[src/rtl/adc_pkg.sv]
// Shared constants, register layout and helpers for the ADC sample store.
package adc_pkg;

    localparam logic [2:0] ADDR_DATA      = 3'd0;
    localparam logic [2:0] ADDR_STATUS    = 3'd1;
    localparam logic [2:0] ADDR_CTRL      = 3'd2;
    localparam logic [2:0] ADDR_WATERMARK = 3'd3;
    localparam logic [2:0] ADDR_CHMASK    = 3'd4;

    localparam int unsigned ST_EMPTY    = 16;
    localparam int unsigned ST_FULL     = 17;
    localparam int unsigned ST_OVERFLOW = 18;
    localparam int unsigned ST_WM_HIT   = 19;

    localparam int unsigned CTRL_ENABLE = 0;
    localparam int unsigned CTRL_RING   = 1;
    localparam int unsigned CTRL_IRQ_EN = 2;
    localparam int unsigned CTRL_FLUSH  = 3;

    localparam int unsigned DATA_VALID_BIT = 31;
    localparam int unsigned DATA_CH_LSB    = 16;

    typedef struct packed {
        logic irq_en;
        logic ring;
        logic enable;
    } ctrl_t;

    function automatic int unsigned clog2_depth(input int unsigned depth);
        int unsigned w;
        w = 0;
        for (int unsigned i = 0; i < 32; i++) begin
            if ((33'd1 << i) < 33'(depth)) w = i + 1;
        end
        return w;
    endfunction

endpackage

[src/rtl/adc_sample_ram.sv]
// Simple dual-port sample RAM: one write port, one registered read port.
module adc_sample_ram #(
    parameter int unsigned ADDR_W = 6,
    parameter int unsigned WORD_W = 17
) (
    input  logic              clk,
    input  logic              wr_en,
    input  logic [ADDR_W-1:0] wr_addr,
    input  logic [WORD_W-1:0] wr_data,
    input  logic [ADDR_W-1:0] rd_addr,
    output logic [WORD_W-1:0] rd_data
);

    localparam int unsigned ENTRIES = 1 << ADDR_W;

    logic [WORD_W-1:0] mem [0:ENTRIES-1];
    logic [WORD_W-1:0] rd_data_q;

    always_ff @(posedge clk) begin
        if (wr_en) mem[wr_addr] <= wr_data;
        rd_data_q <= mem[rd_addr];
    end

    assign rd_data = rd_data_q;

endmodule

[src/rtl/adc_sample_store.sv]
// Tagged ADC sample FIFO with stop/ring modes, channel mask, watermark irq
// and an Avalon-MM CSR slave with read latency 1.
module adc_sample_store
    import adc_pkg::*;
#(
    parameter int unsigned DATA_W = 12,
    parameter int unsigned CH_W   = 5,
    parameter int unsigned DEPTH  = 64
) (
    input  logic              clock_clk,
    input  logic              reset_sink_reset_n,
    input  logic              smp_valid,
    input  logic [CH_W-1:0]   smp_channel,
    input  logic [DATA_W-1:0] smp_data,
    input  logic [2:0]        csr_address,
    input  logic              csr_read,
    input  logic              csr_write,
    input  logic [31:0]       csr_writedata,
    output logic [31:0]       csr_readdata,
    output logic              irq
);

    localparam int unsigned AW = clog2_depth(DEPTH);
    localparam int unsigned CW = AW + 1;
    localparam int unsigned EW = CH_W + DATA_W;

    logic [AW-1:0] wr_ptr_q, wr_ptr_d;
    logic [AW-1:0] rd_ptr_q, rd_ptr_d;
    logic [CW-1:0] count_q, count_d;
    logic          ovf_q, ovf_d;
    ctrl_t         ctrl_q, ctrl_d;
    logic [15:0]   wm_q, wm_d;
    logic [31:0]   chmask_q, chmask_d;
    logic [31:0]   rdata_q, rdata_d;
    logic          irq_q, irq_d;
    logic          fwd_q, fwd_d;
    logic [EW-1:0] fwd_data_q, fwd_data_d;

    logic          ram_we;
    logic [EW-1:0] ram_rdata;
    logic [EW-1:0] head;
    logic [EW-1:0] entry_in;
    logic [4:0]    ch_idx;
    logic          empty, full, wm_hit;
    logic          cap, pop, flush, ovf_set, ovf_clr;

    assign ch_idx   = 5'(smp_channel);
    assign entry_in = {smp_channel, smp_data};
    assign empty    = (count_q == '0);
    assign full     = (count_q == CW'(DEPTH));
    assign wm_hit   = (wm_q != 16'd0) && (16'(count_q) >= wm_q);
    assign head     = fwd_q ? fwd_data_q : ram_rdata;

    assign cap   = smp_valid && ctrl_q.enable && chmask_q[ch_idx];
    assign pop   = csr_read && (csr_address == ADDR_DATA) && !empty;
    assign flush = csr_write && (csr_address == ADDR_CTRL) && csr_writedata[CTRL_FLUSH];

    // Pointer/count update; a flush overrides any push or pop in its cycle.
    always_comb begin
        wr_ptr_d = wr_ptr_q;
        rd_ptr_d = rd_ptr_q;
        count_d  = count_q;
        ram_we   = 1'b0;
        ovf_set  = 1'b0;
        if (flush) begin
            wr_ptr_d = '0;
            rd_ptr_d = '0;
            count_d  = '0;
        end else begin
            if (pop) rd_ptr_d = rd_ptr_q + 1'b1;
            if (cap) begin
                if (!full || pop) begin
                    ram_we   = 1'b1;
                    wr_ptr_d = wr_ptr_q + 1'b1;
                    if (!pop) count_d = count_q + 1'b1;
                end else if (ctrl_q.ring) begin
                    ram_we   = 1'b1;
                    wr_ptr_d = wr_ptr_q + 1'b1;
                    rd_ptr_d = rd_ptr_q + 1'b1;
                    ovf_set  = 1'b1;
                end else begin
                    ovf_set  = 1'b1;
                end
            end else if (pop) begin
                count_d = count_q - 1'b1;
            end
        end
    end

    // The RAM reads next_rd_ptr; forward a same-cycle write to that slot.
    always_comb begin
        fwd_d      = ram_we && (wr_ptr_q == rd_ptr_d);
        fwd_data_d = entry_in;
    end

    // CSR writes.
    always_comb begin
        ctrl_d   = ctrl_q;
        wm_d     = wm_q;
        chmask_d = chmask_q;
        ovf_clr  = 1'b0;
        if (csr_write) begin
            case (csr_address)
                ADDR_STATUS:    ovf_clr = csr_writedata[ST_OVERFLOW];
                ADDR_CTRL: begin
                    ctrl_d.enable = csr_writedata[CTRL_ENABLE];
                    ctrl_d.ring   = csr_writedata[CTRL_RING];
                    ctrl_d.irq_en = csr_writedata[CTRL_IRQ_EN];
                end
                ADDR_WATERMARK: wm_d     = csr_writedata[15:0];
                ADDR_CHMASK:    chmask_d = csr_writedata;
                default: ;
            endcase
        end
        ovf_d = (ovf_q && !ovf_clr) || ovf_set;
        irq_d = ctrl_q.irq_en && wm_hit;
    end

    // CSR reads return pre-update state; readdata holds between reads.
    always_comb begin
        rdata_d = rdata_q;
        if (csr_read) begin
            rdata_d = '0;
            case (csr_address)
                ADDR_DATA: begin
                    if (!empty) begin
                        rdata_d[DATA_VALID_BIT]        = 1'b1;
                        rdata_d[DATA_CH_LSB +: CH_W]   = head[DATA_W +: CH_W];
                        rdata_d[0 +: DATA_W]           = head[DATA_W-1:0];
                    end
                end
                ADDR_STATUS: begin
                    rdata_d[15:0]        = 16'(count_q);
                    rdata_d[ST_EMPTY]    = empty;
                    rdata_d[ST_FULL]     = full;
                    rdata_d[ST_OVERFLOW] = ovf_q;
                    rdata_d[ST_WM_HIT]   = wm_hit;
                end
                ADDR_CTRL: begin
                    rdata_d[CTRL_ENABLE] = ctrl_q.enable;
                    rdata_d[CTRL_RING]   = ctrl_q.ring;
                    rdata_d[CTRL_IRQ_EN] = ctrl_q.irq_en;
                end
                ADDR_WATERMARK: rdata_d[15:0] = wm_q;
                ADDR_CHMASK:    rdata_d       = chmask_q;
                default: ;
            endcase
        end
    end

    always_ff @(posedge clock_clk or negedge reset_sink_reset_n) begin
        if (!reset_sink_reset_n) begin
            wr_ptr_q   <= '0;
            rd_ptr_q   <= '0;
            count_q    <= '0;
            ovf_q      <= 1'b0;
            ctrl_q     <= '0;
            wm_q       <= 16'(DEPTH / 2);
            chmask_q   <= '1;
            rdata_q    <= '0;
            irq_q      <= 1'b0;
            fwd_q      <= 1'b0;
            fwd_data_q <= '0;
        end else begin
            wr_ptr_q   <= wr_ptr_d;
            rd_ptr_q   <= rd_ptr_d;
            count_q    <= count_d;
            ovf_q      <= ovf_d;
            ctrl_q     <= ctrl_d;
            wm_q       <= wm_d;
            chmask_q   <= chmask_d;
            rdata_q    <= rdata_d;
            irq_q      <= irq_d;
            fwd_q      <= fwd_d;
            fwd_data_q <= fwd_data_d;
        end
    end

    adc_sample_ram #(
        .ADDR_W (AW),
        .WORD_W (EW)
    ) u_ram (
        .clk     (clock_clk),
        .wr_en   (ram_we),
        .wr_addr (wr_ptr_q),
        .wr_data (entry_in),
        .rd_addr (rd_ptr_d),
        .rd_data (ram_rdata)
    );

    assign csr_readdata = rdata_q;
    assign irq          = irq_q;

endmodule

[config.mk]
export PLATFORM = asap7
export DESIGN_NAME = adc_sample_store
export DESIGN_NICKNAME = d
export VERILOG_FILES = /design/src/rtl/adc_pkg.sv /design/src/rtl/adc_sample_ram.sv /design/src/rtl/adc_sample_store.sv
export SDC_FILE = /design/constraint.sdc
export NUM_CORES = 1
export LEC_CHECK = 0
export BUFFER_PORTS_ARGS = -buffer_cell BUFx2_ASAP7_75t_R
export CAP_MARGIN = 20
export CORE_MARGIN = 1.5
export CORE_UTILIZATION = 25
export CORNER = TC
export DETAILED_ROUTE_END_ITERATION = 12
export PLACE_DENSITY_LB_ADDON = 0.15
export SLEW_MARGIN = 20
export SYNTH_ARGS = -nofsm -noshare
export SYNTH_HDL_FRONTEND = slang
export SYNTH_HIERARCHICAL = 1
export SYNTH_MINIMUM_KEEP_SIZE = 0
export SYNTH_SLANG_ARGS = --single-unit
[constraint.sdc]
# times in ps, capacitances in fF
create_clock -name clock_clk -period 890 [get_ports clock_clk]
set_clock_uncertainty 20 [all_clocks]
set_input_delay 133.5 -clock clock_clk [delete_from_list [all_inputs] [get_ports clock_clk]]
set_output_delay 133.5 -clock clock_clk [all_outputs]
set_load 1 [all_outputs]
==> metrics.md, run 1 <==
| Metric | Value |
|---|---|
| Final min period | `807 ps` |
| Setup violators final | `0` |
| M2 GRT Util | `18.6%` |
| Vias | `54.4k` |
| CP Class | `primary input to register` |
| Crit. End Element | `register` |
| Compound-cell area share of the yosys netlist | `about 22%` |
| Synth cell types | `around 50` |
| Setup bufs post-CTS | `0` |
| Drt drc | `0` |
| Iteration-0 DRC Markers | `1393` |
| Fin Setup TNS | `0 ps` |
| Max-cap violations | `0` |
| Highest clock rate | `1240 MHz` |
| Register area share after synthesis | `approximately 45%` |
| Critical Path AT | `874 ps` |
| Final Hold Vio Count | `0` |
| PortBufs | `89` |
| Post-synthesis adder-cell area fraction | `0.0889%` |
| Cts bufs inserted | `76` |
| Power per cell area | `approximately 6700 nW/µm²` |
| Hold path endpoint | `chmask_q[29]$_DFFE_PN1P_` |
| Final non-filler cell total | `6986` |
| HPWL after DPL | `14.7 mm` |
| Dominant cell type by area after synthesis | `DFFHQNx1` |
| Post-synthesis to final-layout area growth | `5.57%` |
| Drt wl/cell | `3.34 µm` |
| Core Area | `between 3000 and 4000 µm²` |
| Starting density of the core | `25.1%` |
| Width of the die | `about 60 µm` |
| Die area | `roughly 3600 µm²` |
| Final GP Congestion | `0.557` |
| Final Max Slew Viols | `0` |
| XOR/XNOR Fraction of Synth Area | `0.215%` |
| Total GRT Usage | `under 10%` |
| Post-synth ARST share | `under 10%` |
| Drt first pass iters | `4` |
| Gate Count Post-Synth | `6415` |
| Rows | `211` |
| Reg2Reg Setup Slack | `89 ps` |
| GR Layer Usage M4 | `1.38%` |
| Antenna diodes | `0` |
| Pleak | `about 760 nW` |
| Ys flop type | `DFFHQNx1` |
| WP data required | `957 ps` |
| Placed standard-cell area | `824 µm²` |
| CP max FO | `79` |
| Insertion delay to the later sink of the worst-skew pair | `102 ps` |
| Placed Cells | `6844` |
| Routing usage on M3 | `between 10% and 20%` |
| Peak supply drop | `2.17 mV` |
| Grt ovf | `0` |
| YS warnings | `33` |
| Routed vias/inst | `7.79` |
| Syn avg cell area | `0.128 µm²` |
| Layout Nets | `between 6k and 7k` |
| Num ports | `90` |
| Synth top area share | `between 30% and 40%` |
| Sinks on Clock Net | `between 1k and 1.5k` |
| Post-synthesis register bit count | `1227` |
| Post-route ant nets | `0` |
| RSZ-0062 raised after global routing | `no` |
| Reg2reg end | `u_ram/rd_data[13]$_DFF_P_` |
| Htree depth | `3` |
| R2R depth | `15` |
| Cts hold-fix bufs | `1` |
| Hold Crit Depth | `2` |
| Finished Cell Area | `866 µm²` |
| Worst-margin pin slew | `242 ps` |
| Most used routing layer | `M2` |
| Clock root buffer | `BUFx16f` |
| Area of the multi-input gates | `about 380 µm²` |
| Post_cts resized | `0` |
| Synth area leaders | `DFFHQNx1 39%, AO21x1 13%, NOR2x1 13%, NAND2x1 7.4%, OA211x2 6.7%` |
| Largest family of logic cells by synthesized area | `simple AND/OR/NAND/NOR gates` |
| Most common library cells after synthesis | `1200 x AO21x1, 1182 x NOR2x1, 1105 x DFFHQNx1` |
| Final WL | `23.3 mm` |
| Top-count cell post-synth | `AO21x1` |
| Share of post-route cells with drive strength above 1 | `17.2%` |
| Die H | `60.3 µm` |
| Mapped Area | `820 µm²` |
| Worst min-delay path startpoint | `csr_writedata[29]` |
| FILL cells | `14.4k` |
| Clock tree from TritonCTS | `done` |
| Relative slew slack | `around a quarter` |
| Clock-pin slew on the worst setup and hold paths | `16 ps` |
| FF/Latch Area | `about 370 µm²` |
| Startpoint types | `primary input` |
| Fraction of the mapped netlist area in simple logic gates | `24.0%` |
| Vias in the first global route | `47.1k` |
| First-pass GRT wire length | `32.5 mm` |
| CTS max path bufs | `3` |
| Status | `finished clean` |
| Worst Hold Class | `primary input to register` |
| Maximum number of pins on one net before global-route repair | `80` |
| R2r startpoint | `count_q[0]$_DFFE_PN0P_` |
| Final Util | `between 20% and 30%` |
| Period utilization | `90.7%` |
-- kinds of logic after synthesis --
group | Yosys count
other | 1
adders and majority gates | 5
AOI/OAI and AO/OA | 1853
and+or+nand+nor | 2205
DFF | 1227
xor gates and xnor gates | 11
buffers and inverters | 1113
-- sequential cells by signal (all words and copies together), names as in the netlist, 3 cells and up --
signal	count
csr_readdata	32
rd_ptr_q	6
u_ram/rd_data	17
wr_ptr_q	6
u_ram/mem	1088
count_q	7
chmask_q	32
wm_q	16
fwd_data_q	17
ctrl_q	3
-- critical path, stage by stage --
cell	delay (ps)
BUFx3	35
INVx6	31
NAND2x1	13
AO33x2	41
OR5x1	57
AND3x1	31
AOI21x1	37
OA211x2	59
BUFx10	40
NOR2x2	45
BUFx6f	37
OA211x2	68
OR5x1	60
AO21x1	42
AO21x1	29
-- how the worst max path moves through the flow --
stage | startpoint | end
floorplan | smp_channel[1] | u_ram/rd_data[7]$_DFF_P_
global placement | smp_channel[1] | u_ram/rd_data[5]$_DFF_P_
finish | smp_channel[1] | u_ram/rd_data[13]$_DFF_P_
CTS | chmask_q[9]$_DFFE_PN1P_ | u_ram/rd_data[5]$_DFF_P_
detailed placement | smp_channel[1] | u_ram/rd_data[5]$_DFF_P_
global route | chmask_q[9]$_DFFE_PN1P_ | u_ram/rd_data[11]$_DFF_P_
-- metrics by stage --
step | worst slack (ps) | hold WS [ps] | power [mW]
3_5_place_dp | 34.9 | 36.9 | 4.30
5_1_grt | 59.8 | 18.3 | 5.99
3_3_place_gp | 30.6 | 36.7 | 4.30
6_report | 82.9 | 33.1 | 5.80
4_1_cts | 142 | 3.67 | 5.85
2_1_floorplan | 202 | 34.8 | 3.92
-- cell usage in the layout, fill, tap and decap left out, types with 66 or more instances in the layout --
cell            n
TIEHIx1       122
OA211x2       468
BUFx24         72
BUFx3          85
INVx1         540
AO21x1       1200
DFFASRHQNx1   122
AO33x2         66
NAND2x1       692
OR4x1          72
BUFx2         104
NOR2x1       1182
DFFHQNx1     1105
AND2x2         69
-- layer usage --
layer | share of wire (%) | wire length, µm
M2 | 46 | 10700
M3 | 48 | 11100
M4 | 5.2 | 1210
M5 | 1.5 | 345
M6 | 0 | 0
M7 | 0 | 0
-- layout make-up --
class	count	share of cell area, %
well taps	635	2.14
clock buffers	117	4.34
repair buffers	247	3.01
flip-flops and latches	1227	42.6
clock inverters	19	0.248
tie cells	122	0.616
multi-input cells	4074	44.3
inverters	545	2.79
-- power breakdown --
part	total [mW]	internal, mW	switching, mW	leakage [nW]
logic	2.02	0.922	1.10	440
registers	2.21	2.02	0.191	258
clock network	1.57	0.942	0.629	62.1
total	5.80	3.88	1.91	760
Power figures use the tool's default switching activity.
==> inputs of run 2 (changes only) <==
- clock period: 890 -> 755 ps (I/O delays scaled with it)
==> run 2 against run 1 <==
Largest power group unchanged. Cell count up 2.3%. Critical path depth is 1 higher. Global-route usage rose by 0.079 points. Sequential power grew 18%. Critical path type is now register to register.
==> metrics.md, run 2 (same netlist as run 1, synthesis figures left out) <==
| Metric | Value |
|---|---|
| Max-cap violations | `0 (unchanged)` |
| Startpoint types | `register (was primary input)` |
| Starting density of the core | `25.1% (unchanged)` |
| Power per cell area | `8010 nW/µm² (was 6690 nW/µm²)` |
| Clock root buffer | `BUFx16f (unchanged)` |
| Final WL | `23.6 mm (was 23.3 mm)` |
| Most frequent cells in the layout | `1200 x AO21x1, 1182 x NOR2x1, 1105 x DFFHQNx1 (unchanged)` |
| CP Class | `register to register (was primary input to register)` |
| Routing usage on M3 | `14.8% (was 15.1%)` |
| Final Max Slew Viols | `0 (unchanged)` |
| M2 GRT Util | `19.4% (was 18.6%)` |
| Drt first pass iters | `7 (was 4)` |
| Post-route ant nets | `0 (unchanged)` |
| Insertion delay to the later sink of the worst-skew pair | `107 ps (was 102 ps)` |
| Iteration-0 DRC Markers | `1241 (was 1393)` |
| Peak supply drop | `2.58 mV (was 2.17 mV)` |
| WP data required | `823 ps (was 957 ps)` |
| Routed vias/inst | `7.78 (was 7.79)` |
| Period utilization | `93.3%` |
| Post_cts resized | `0 (unchanged)` |
| Relative slew slack | `28.5% (was 24.3%)` |
| CP max stage cell | `DFFASRHQNx1 (was OA211x2)` |
| Die H | `60.3 µm (unchanged)` |
| CP top delay family | `compound AO/OA/AOI/OAI gates (unchanged)` |
| Grt ovf | `0 (unchanged)` |
| Die area | `3630 µm² (unchanged)` |
| Drt wl/cell | `3.30 µm (was 3.34 µm)` |
| Worst-path cell chain | `OR2x2 > OAI21x1 > AO222x2 > OR4x1 > AND3x1 > AOI21x1 > BUFx6f > OAI21x1 > OA211x2 > NOR2x2 > BUFx6f > BUFx3 > AO33x2 > OR4x1 > AND4x1 > AO21x1 (was BUFx3 > INVx6 > NAND2x1 > AO33x2 > OR5x1 > AND3x1 > AOI21x1 > OA211x2 > BUFx10 > NOR2x2 > BUFx6f > OA211x2 > OR5x1 > AO21x1 > AO21x1)` |
| Vias | `55.6k (was 54.4k)` |
| Final GP Congestion | `0.557 (about the same)` |
| Core Area | `3260 µm² (unchanged)` |
| GR Layer Usage M4 | `1.41% (was 1.38%)` |
| Worst Hold Class | `primary input to register (unchanged)` |
| RSZ-0062 raised after global routing | `no (unchanged)` |
| Num ports | `90 (unchanged)` |
| Sinks on Clock Net | `1227 (unchanged)` |
| Vias in the first global route | `47.6k (was 47.1k)` |
| First-pass GRT wire length | `32.8 mm (was 32.5 mm)` |
| Clock-pin slew on the worst setup and hold paths | `25 ps (was 16 ps)` |
| CP bufs+invs | `3 (was 4)` |
| Clock tree from TritonCTS | `done (unchanged)` |
| Post-synthesis to final-layout area growth | `7.90% (was 5.57%)` |
| Total GRT Usage | `7.51% (was 7.43%)` |
| Commonest non-fill, non-tap cell in the layout | `AO21x1 (unchanged)` |
| Layout Nets | `6508 (was 6351)` |
| Register name with the most flops | `u_ram/mem (unchanged)` |
| Cts bufs inserted | `76 (unchanged)` |
| Htree depth | `3 (unchanged)` |
| Antenna diodes | `0 (unchanged)` |
| Drt drc | `0 (unchanged)` |
| CTS max path bufs | `3 (unchanged)` |
| Worst-margin pin slew | `229 ps (was 242 ps)` |
| Share of post-route cells with drive strength above 1 | `19.3% (was 17.2%)` |
| Critical Path AT | `773 ps (was 874 ps)` |
| Status | `finished clean (unchanged)` |
| Rows | `211 (unchanged)` |
| Slowest stage delay, CP | `74 ps (was 68 ps)` |
| Maximum number of pins on one net before global-route repair | `80 (unchanged)` |
| Final Hold Vio Count | `0 (unchanged)` |
| Highest clock rate | `1420 MHz` |
| Most used routing layer | `M2 (unchanged)` |
| PortBufs | `89 (unchanged)` |
| CP max FO | `21 (was 79)` |
| Crit. End Element | `register (unchanged)` |
| Pleak | `790 nW (was 760 nW)` |
| Max FFs per register | `1088 (unchanged)` |
| Final min period | `~700 ps` |
| HPWL after DPL | `15.5 mm (was 14.7 mm)` |
| Tot Pwr | `7.09 mW (was 5.80 mW)` |
| Fin Setup TNS | `0 ps (unchanged)` |
| Final Util | `27.1% (was 26.5%)` |
| Width of the die | `60.3 µm (unchanged)` |
| Setup violators final | `0 (unchanged)` |
-- run 2: worst reg2reg max path: cells and delay by family, from the launching register on --
kind	cells	stage delay, ps
AO/OA/AOI/OAI	7	233
AND/OR/NAND/NOR	6	228
buffers and inverters	3	131
flip-flops	1	74
-- run 2: timing repair --
| action | 4_1_cts | 5_1_grt |
|---|---|---|
| hold buffers | 62 | 2 |
| endpoints found under the hold margin | 53 | 9 |
| setup buffers | 0 | 0 |
-- run 2: path summary, 6_finish.rpt --
kind | start | endpoint | slack [ps] | depth (start not counted)
worst max-delay path | chmask_q[9]$_DFFE_PN1P_ | u_ram/rd_data[16]$_DFF_P_ | 51 | 16
worst min-delay path | csr_writedata[17] | chmask_q[17]$_DFFE_PN1P_ | 25 | 3
worst max register to register | chmask_q[9]$_DFFE_PN1P_ | u_ram/rd_data[16]$_DFF_P_ | 51 | 16
worst min register to register | csr_readdata[29]$_DFFE_PN0P_ | csr_readdata[29]$_DFFE_PN0P_ | 37 | 1
max in group asynchronous | reset_sink_reset_n | chmask_q[18]$_DFFE_PN1P_ | 589 | 4
min in group asynchronous | reset_sink_reset_n | csr_readdata[5]$_DFFE_PN0P_ | 27 | 3
-- run 2: final cells by class --
| type | count | area, µm² |
|---|---|---|
| clock inverter | 21 | 2.38 |
| tap | 635 | 18.5 |
| fill | 14300 | 2380 |
| timing repair buffer | 404 | 41.8 |
| inverter | 545 | 24.1 |
| clock buffer | 118 | 40.7 |
| sequential | 1227 | 368 |
| tie | 122 | 5.34 |
| multi-input combinational | 4074 | 384 |
-- run 2: metrics by stage --
step | std cells | setup WS (ps) | hold WS, ps | area, µm²
6_report | 7146 | 50.8 | 24.5 | 885
5_1_grt | 7146 | 26.4 | 15.1 | 885
4_1_cts | 7140 | 51.8 | 0.918 | 883
3_5_place_dp | 6939 | -18.9 | 37.0 | 835
3_3_place_gp | 6937 | -21.9 | 36.5 | 835
2_1_floorplan | 6536 | 87.6 | 34.8 | 825
-- run 2: report_power, final --
| part | internal, mW | leakage (nW) | switching, mW | total (mW) |
|---|---|---|---|---|
| sequential | 2.38 | 258 | 0.220 | 2.60 |
| combinational | 1.17 | 464 | 1.35 | 2.52 |
| clock | 1.21 | 67.6 | 0.750 | 1.96 |
| total | 4.76 | 790 | 2.32 | 7.09 |
-- run 2: per-layer routing --
layer / wire (µm) / vias to the layer above
M7: 0 / -
M6: 0 / 0
M5: 313 / 2
M4: 1330 / 184
M3: 11000 / 2036
M2: 11000 / 32200
M1: - / 21200
==> inputs of run 3 (changes only) <==
- clock period: 755 -> 590 ps (I/O delays scaled with it)
==> run 3 against run 2 <==
The flow now finishes with violations (setup timing). Worst setup slack worse by 100 ps. Global-route usage is 0.35 points higher. Worst hold slack worse by 9.0 ps. Sequential cell count stayed put. Non-clock buffer count is 384 higher. Die area stayed put. Cell area is 5.0% higher. Core utilization is 1.3 points higher. Routed wire length is 4.9% higher. Critical path depth is 2 higher. Count of clock-buffer cells in the layout is 4 lower. Critical path type unchanged.
==> metrics.md, run 3 (same netlist as run 1, synthesis figures left out) <==
| Metric | Value |
|---|---|
| Status | `complete, but fails checks (was finished clean)` |
| Failing checks | `setup timing` |
| Final Hold Vio Count | `0 (unchanged)` |
| Die H | `60.3 µm (unchanged)` |
| RSZ-0062 raised after global routing | `yes (was no)` |
| Insertion delay to the later sink of the worst-skew pair | `108 ps (was 107 ps)` |
| Final min period | `642 ps (was 704 ps)` |
| Antenna diodes | `0 (unchanged)` |
| Setup violators final | `17 (was 0)` |
| Reg2Reg Setup Slack | `-52 ps (was 51 ps)` |
| Drt first pass iters | `4 (was 7)` |
| Startpoint types | `register (unchanged)` |
| FF/Latch Area | `368 µm² (unchanged)` |
| Pleak | `873 nW (was 790 nW)` |
| Final WS setup | `-51.8 ps (was 50.8 ps)` |
| Tot Pwr | `9.41 mW (was 7.09 mW)` |
| Fin Setup TNS | `-764 ps (was 0 ps)` |
| CTS max path bufs | `3 (unchanged)` |
| Cts bufs inserted | `76 (unchanged)` |
| Vias in the first global route | `49.6k (was 47.6k)` |
| Commonest non-fill, non-tap cell in the layout | `AO21x1 (unchanged)` |
| Relative slew slack | `31.2% (was 28.5%)` |
| Drt drc | `0 (unchanged)` |
| Clock-pin slew on the worst setup and hold paths | `16 ps (was 25 ps)` |
| Most frequent cells in the layout | `1195 x AO21x1, 1182 x NOR2x1, 1105 x DFFHQNx1 (was 1200 x AO21x1, 1182 x NOR2x1, 1105 x DFFHQNx1)` |
| Total GRT Usage | `7.86% (was 7.51%)` |
| Final Max Slew Viols | `0 (unchanged)` |
| Sinks on Clock Net | `1227 (unchanged)` |
| Vias | `57.6k (was 55.6k)` |
| Iteration-0 DRC Markers | `1506 (was 1241)` |
| Worst slack, placed | `-158 ps (was -18.9 ps)` |
| Period utilization | `109% (was 93.3%)` |
| Worst Hold Class | `primary input to register (unchanged)` |
| Htree depth | `3 (unchanged)` |
| Final GP Congestion | `0.568 (was 0.557)` |
| Crit. End Element | `register (unchanged)` |
| Area of the multi-input gates | `384 µm² (about the same)` |
| Starting density of the core | `25.1% (unchanged)` |
| Routed vias/inst | `7.64 (was 7.78)` |
| Share of post-route cells with drive strength above 1 | `24.0% (was 19.3%)` |
| Num ports | `90 (unchanged)` |
| Layout Nets | `6894 (was 6508)` |
| PortBufs | `89 (unchanged)` |
| FILL cells | `14.5k (was 14.3k)` |
| Max-cap violations | `0 (unchanged)` |
| Reg2reg end | `u_ram/rd_data[2]$_DFF_P_ (was u_ram/rd_data[16]$_DFF_P_)` |
| Power per cell area | `10100 nW/µm² (was 8010 nW/µm²)` |
| Post-synthesis to final-layout area growth | `13.2% (was 7.90%)` |
| Die area | `3630 µm² (unchanged)` |
| Register name with the most flops | `u_ram/mem (unchanged)` |
| Critical Path AT | `716 ps (was 773 ps)` |
| First-pass GRT wire length | `34.2 mm (was 32.8 mm)` |
| CP max FO | `9 (was 21)` |
| Critical path origin | `chmask_q[8]$_DFFE_PN1P_ (was chmask_q[9]$_DFFE_PN1P_)` |
| Hold Crit Depth | `3 (unchanged)` |
| Grt ovf | `0 (unchanged)` |
| R2R depth | `18 (was 16)` |
| Worst setup path endpoint | `u_ram/rd_data[2]$_DFF_P_ (was u_ram/rd_data[16]$_DFF_P_)` |
| Rows | `211 (unchanged)` |
| CP Class | `register to register (unchanged)` |
| Core Area | `3260 µm² (unchanged)` |
| Clock root buffer | `BUFx16f (unchanged)` |
| WP data required | `664 ps (was 823 ps)` |
| Clock tree from TritonCTS | `done (unchanged)` |
| Worst-margin pin slew | `220 ps (was 229 ps)` |
| Drt wl/cell | `3.28 µm (was 3.30 µm)` |
| Final WL | `24.7 mm (was 23.6 mm)` |
| Highest clock rate | `1560 MHz (was 1420 MHz)` |
| Post-route ant nets | `0 (unchanged)` |
| Width of the die | `60.3 µm (unchanged)` |
| Max FFs per register | `1088 (unchanged)` |
| Peak supply drop | `3.24 mV (was 2.58 mV)` |
| HPWL after DPL | `17.1 mm (was 15.5 mm)` |
| R2r startpoint | `chmask_q[8]$_DFFE_PN1P_ (was chmask_q[9]$_DFFE_PN1P_)` |
| Maximum number of pins on one net before global-route repair | `81 (was 80)` |
[run 3: changes by cell type in the layout (fill, tap and decap cells not counted), moves of 6 or more]
cell     previous run  this run
OR4x2               0         6
BUFx4f             10        18
BUFx24             87        79
BUFx3             135       299
BUFx12f             1        22
OR4x1              72        66
BUFx6f            108       225
BUFx2             163       225
BUFx10             13        28
[run 3: worst min-delay path by stage]
stage,from,to,slack (ps)
finish,smp_data[3],fwd_data_q[3]$_DFF_PN0_,16
global route,smp_data[3],fwd_data_q[3]$_DFF_PN0_,4
CTS,smp_data[1],fwd_data_q[1]$_DFF_PN0_,0.3
detailed placement,csr_readdata[24]$_DFFE_PN0P_,csr_readdata[24]$_DFFE_PN0P_,37
global placement,csr_readdata[27]$_DFFE_PN0P_,csr_readdata[27]$_DFFE_PN0P_,37
floorplan,csr_readdata[27]$_DFFE_PN0P_,csr_readdata[27]$_DFFE_PN0P_,35
[run 3: power by group]
| part | switching (mW) | total (mW) | internal (mW) |
|---|---|---|---|
| sequential | 0.284 | 3.33 | 3.04 |
| clock | 0.962 | 2.49 | 1.53 |
| combinational | 1.81 | 3.60 | 1.78 |
[run 3: metrics by stage]
stage / instance area, µm² / instances / utilization (%) / hold WS [ps]
global placement: 869 / 7234 / 26.6 / 36.6
detailed placement: 869 / 7234 / 26.6 / 37.2
CTS: 924 / 7511 / 28.3 / 0.329
global route: 929 / 7533 / 28.5 / 4.19
floorplan: 826 / 6536 / - / 34.8
finish: 929 / 7533 / 28.5 / 15.5
[run 3: cell type report]
cell class,instances,area share (%)
clock inverters,26,0.320
clock buffers,114,4.29
repair inverters,1,0.0126
multi-input cells,4075,41.4
flip-flops and latches,1227,39.7
repair buffers,788,9.16
well taps,635,1.99
inverters,545,2.61
tie cells,122,0.575
[run 3: critical path, stage by stage, from the launching register on]
cell and delay (ps):
DFFASRHQNx1 63, OR2x2 27, OAI21x1 10, AO222x2 43
OR4x1 47, AND3x2 27, AOI21x1 18, BUFx6f 25
XNOR2x2 37, AND2x6 32, INVx11 21, BUFx4f 26
BUFx4f 25, BUFx6f 23, NAND2x1 8, OA211x2 36
OR4x1 52, AO33x2 48, AO21x1 24
[run 3: routing by layer]
layer,vias to the layer above,wire length [µm],track usage [%]
M7,-,0,0
M6,0,0,0
M5,0,424,1.00
M4,206,1190,1.16
M3,2060,11700,15.8
M2,33300,11500,20.2
M1,22000,-,-
[run 3: what timing repair did]
item / 4_1_cts / 5_1_grt
pin swaps: 18 / 28
gates cloned: 3 / 3
resized for setup: 55 / 24
endpoints found under the setup margin: 17 / 17
hold buffers: 125 / 2
setup buffers: 10 / 10
hold endpoints to repair: 99 / 1
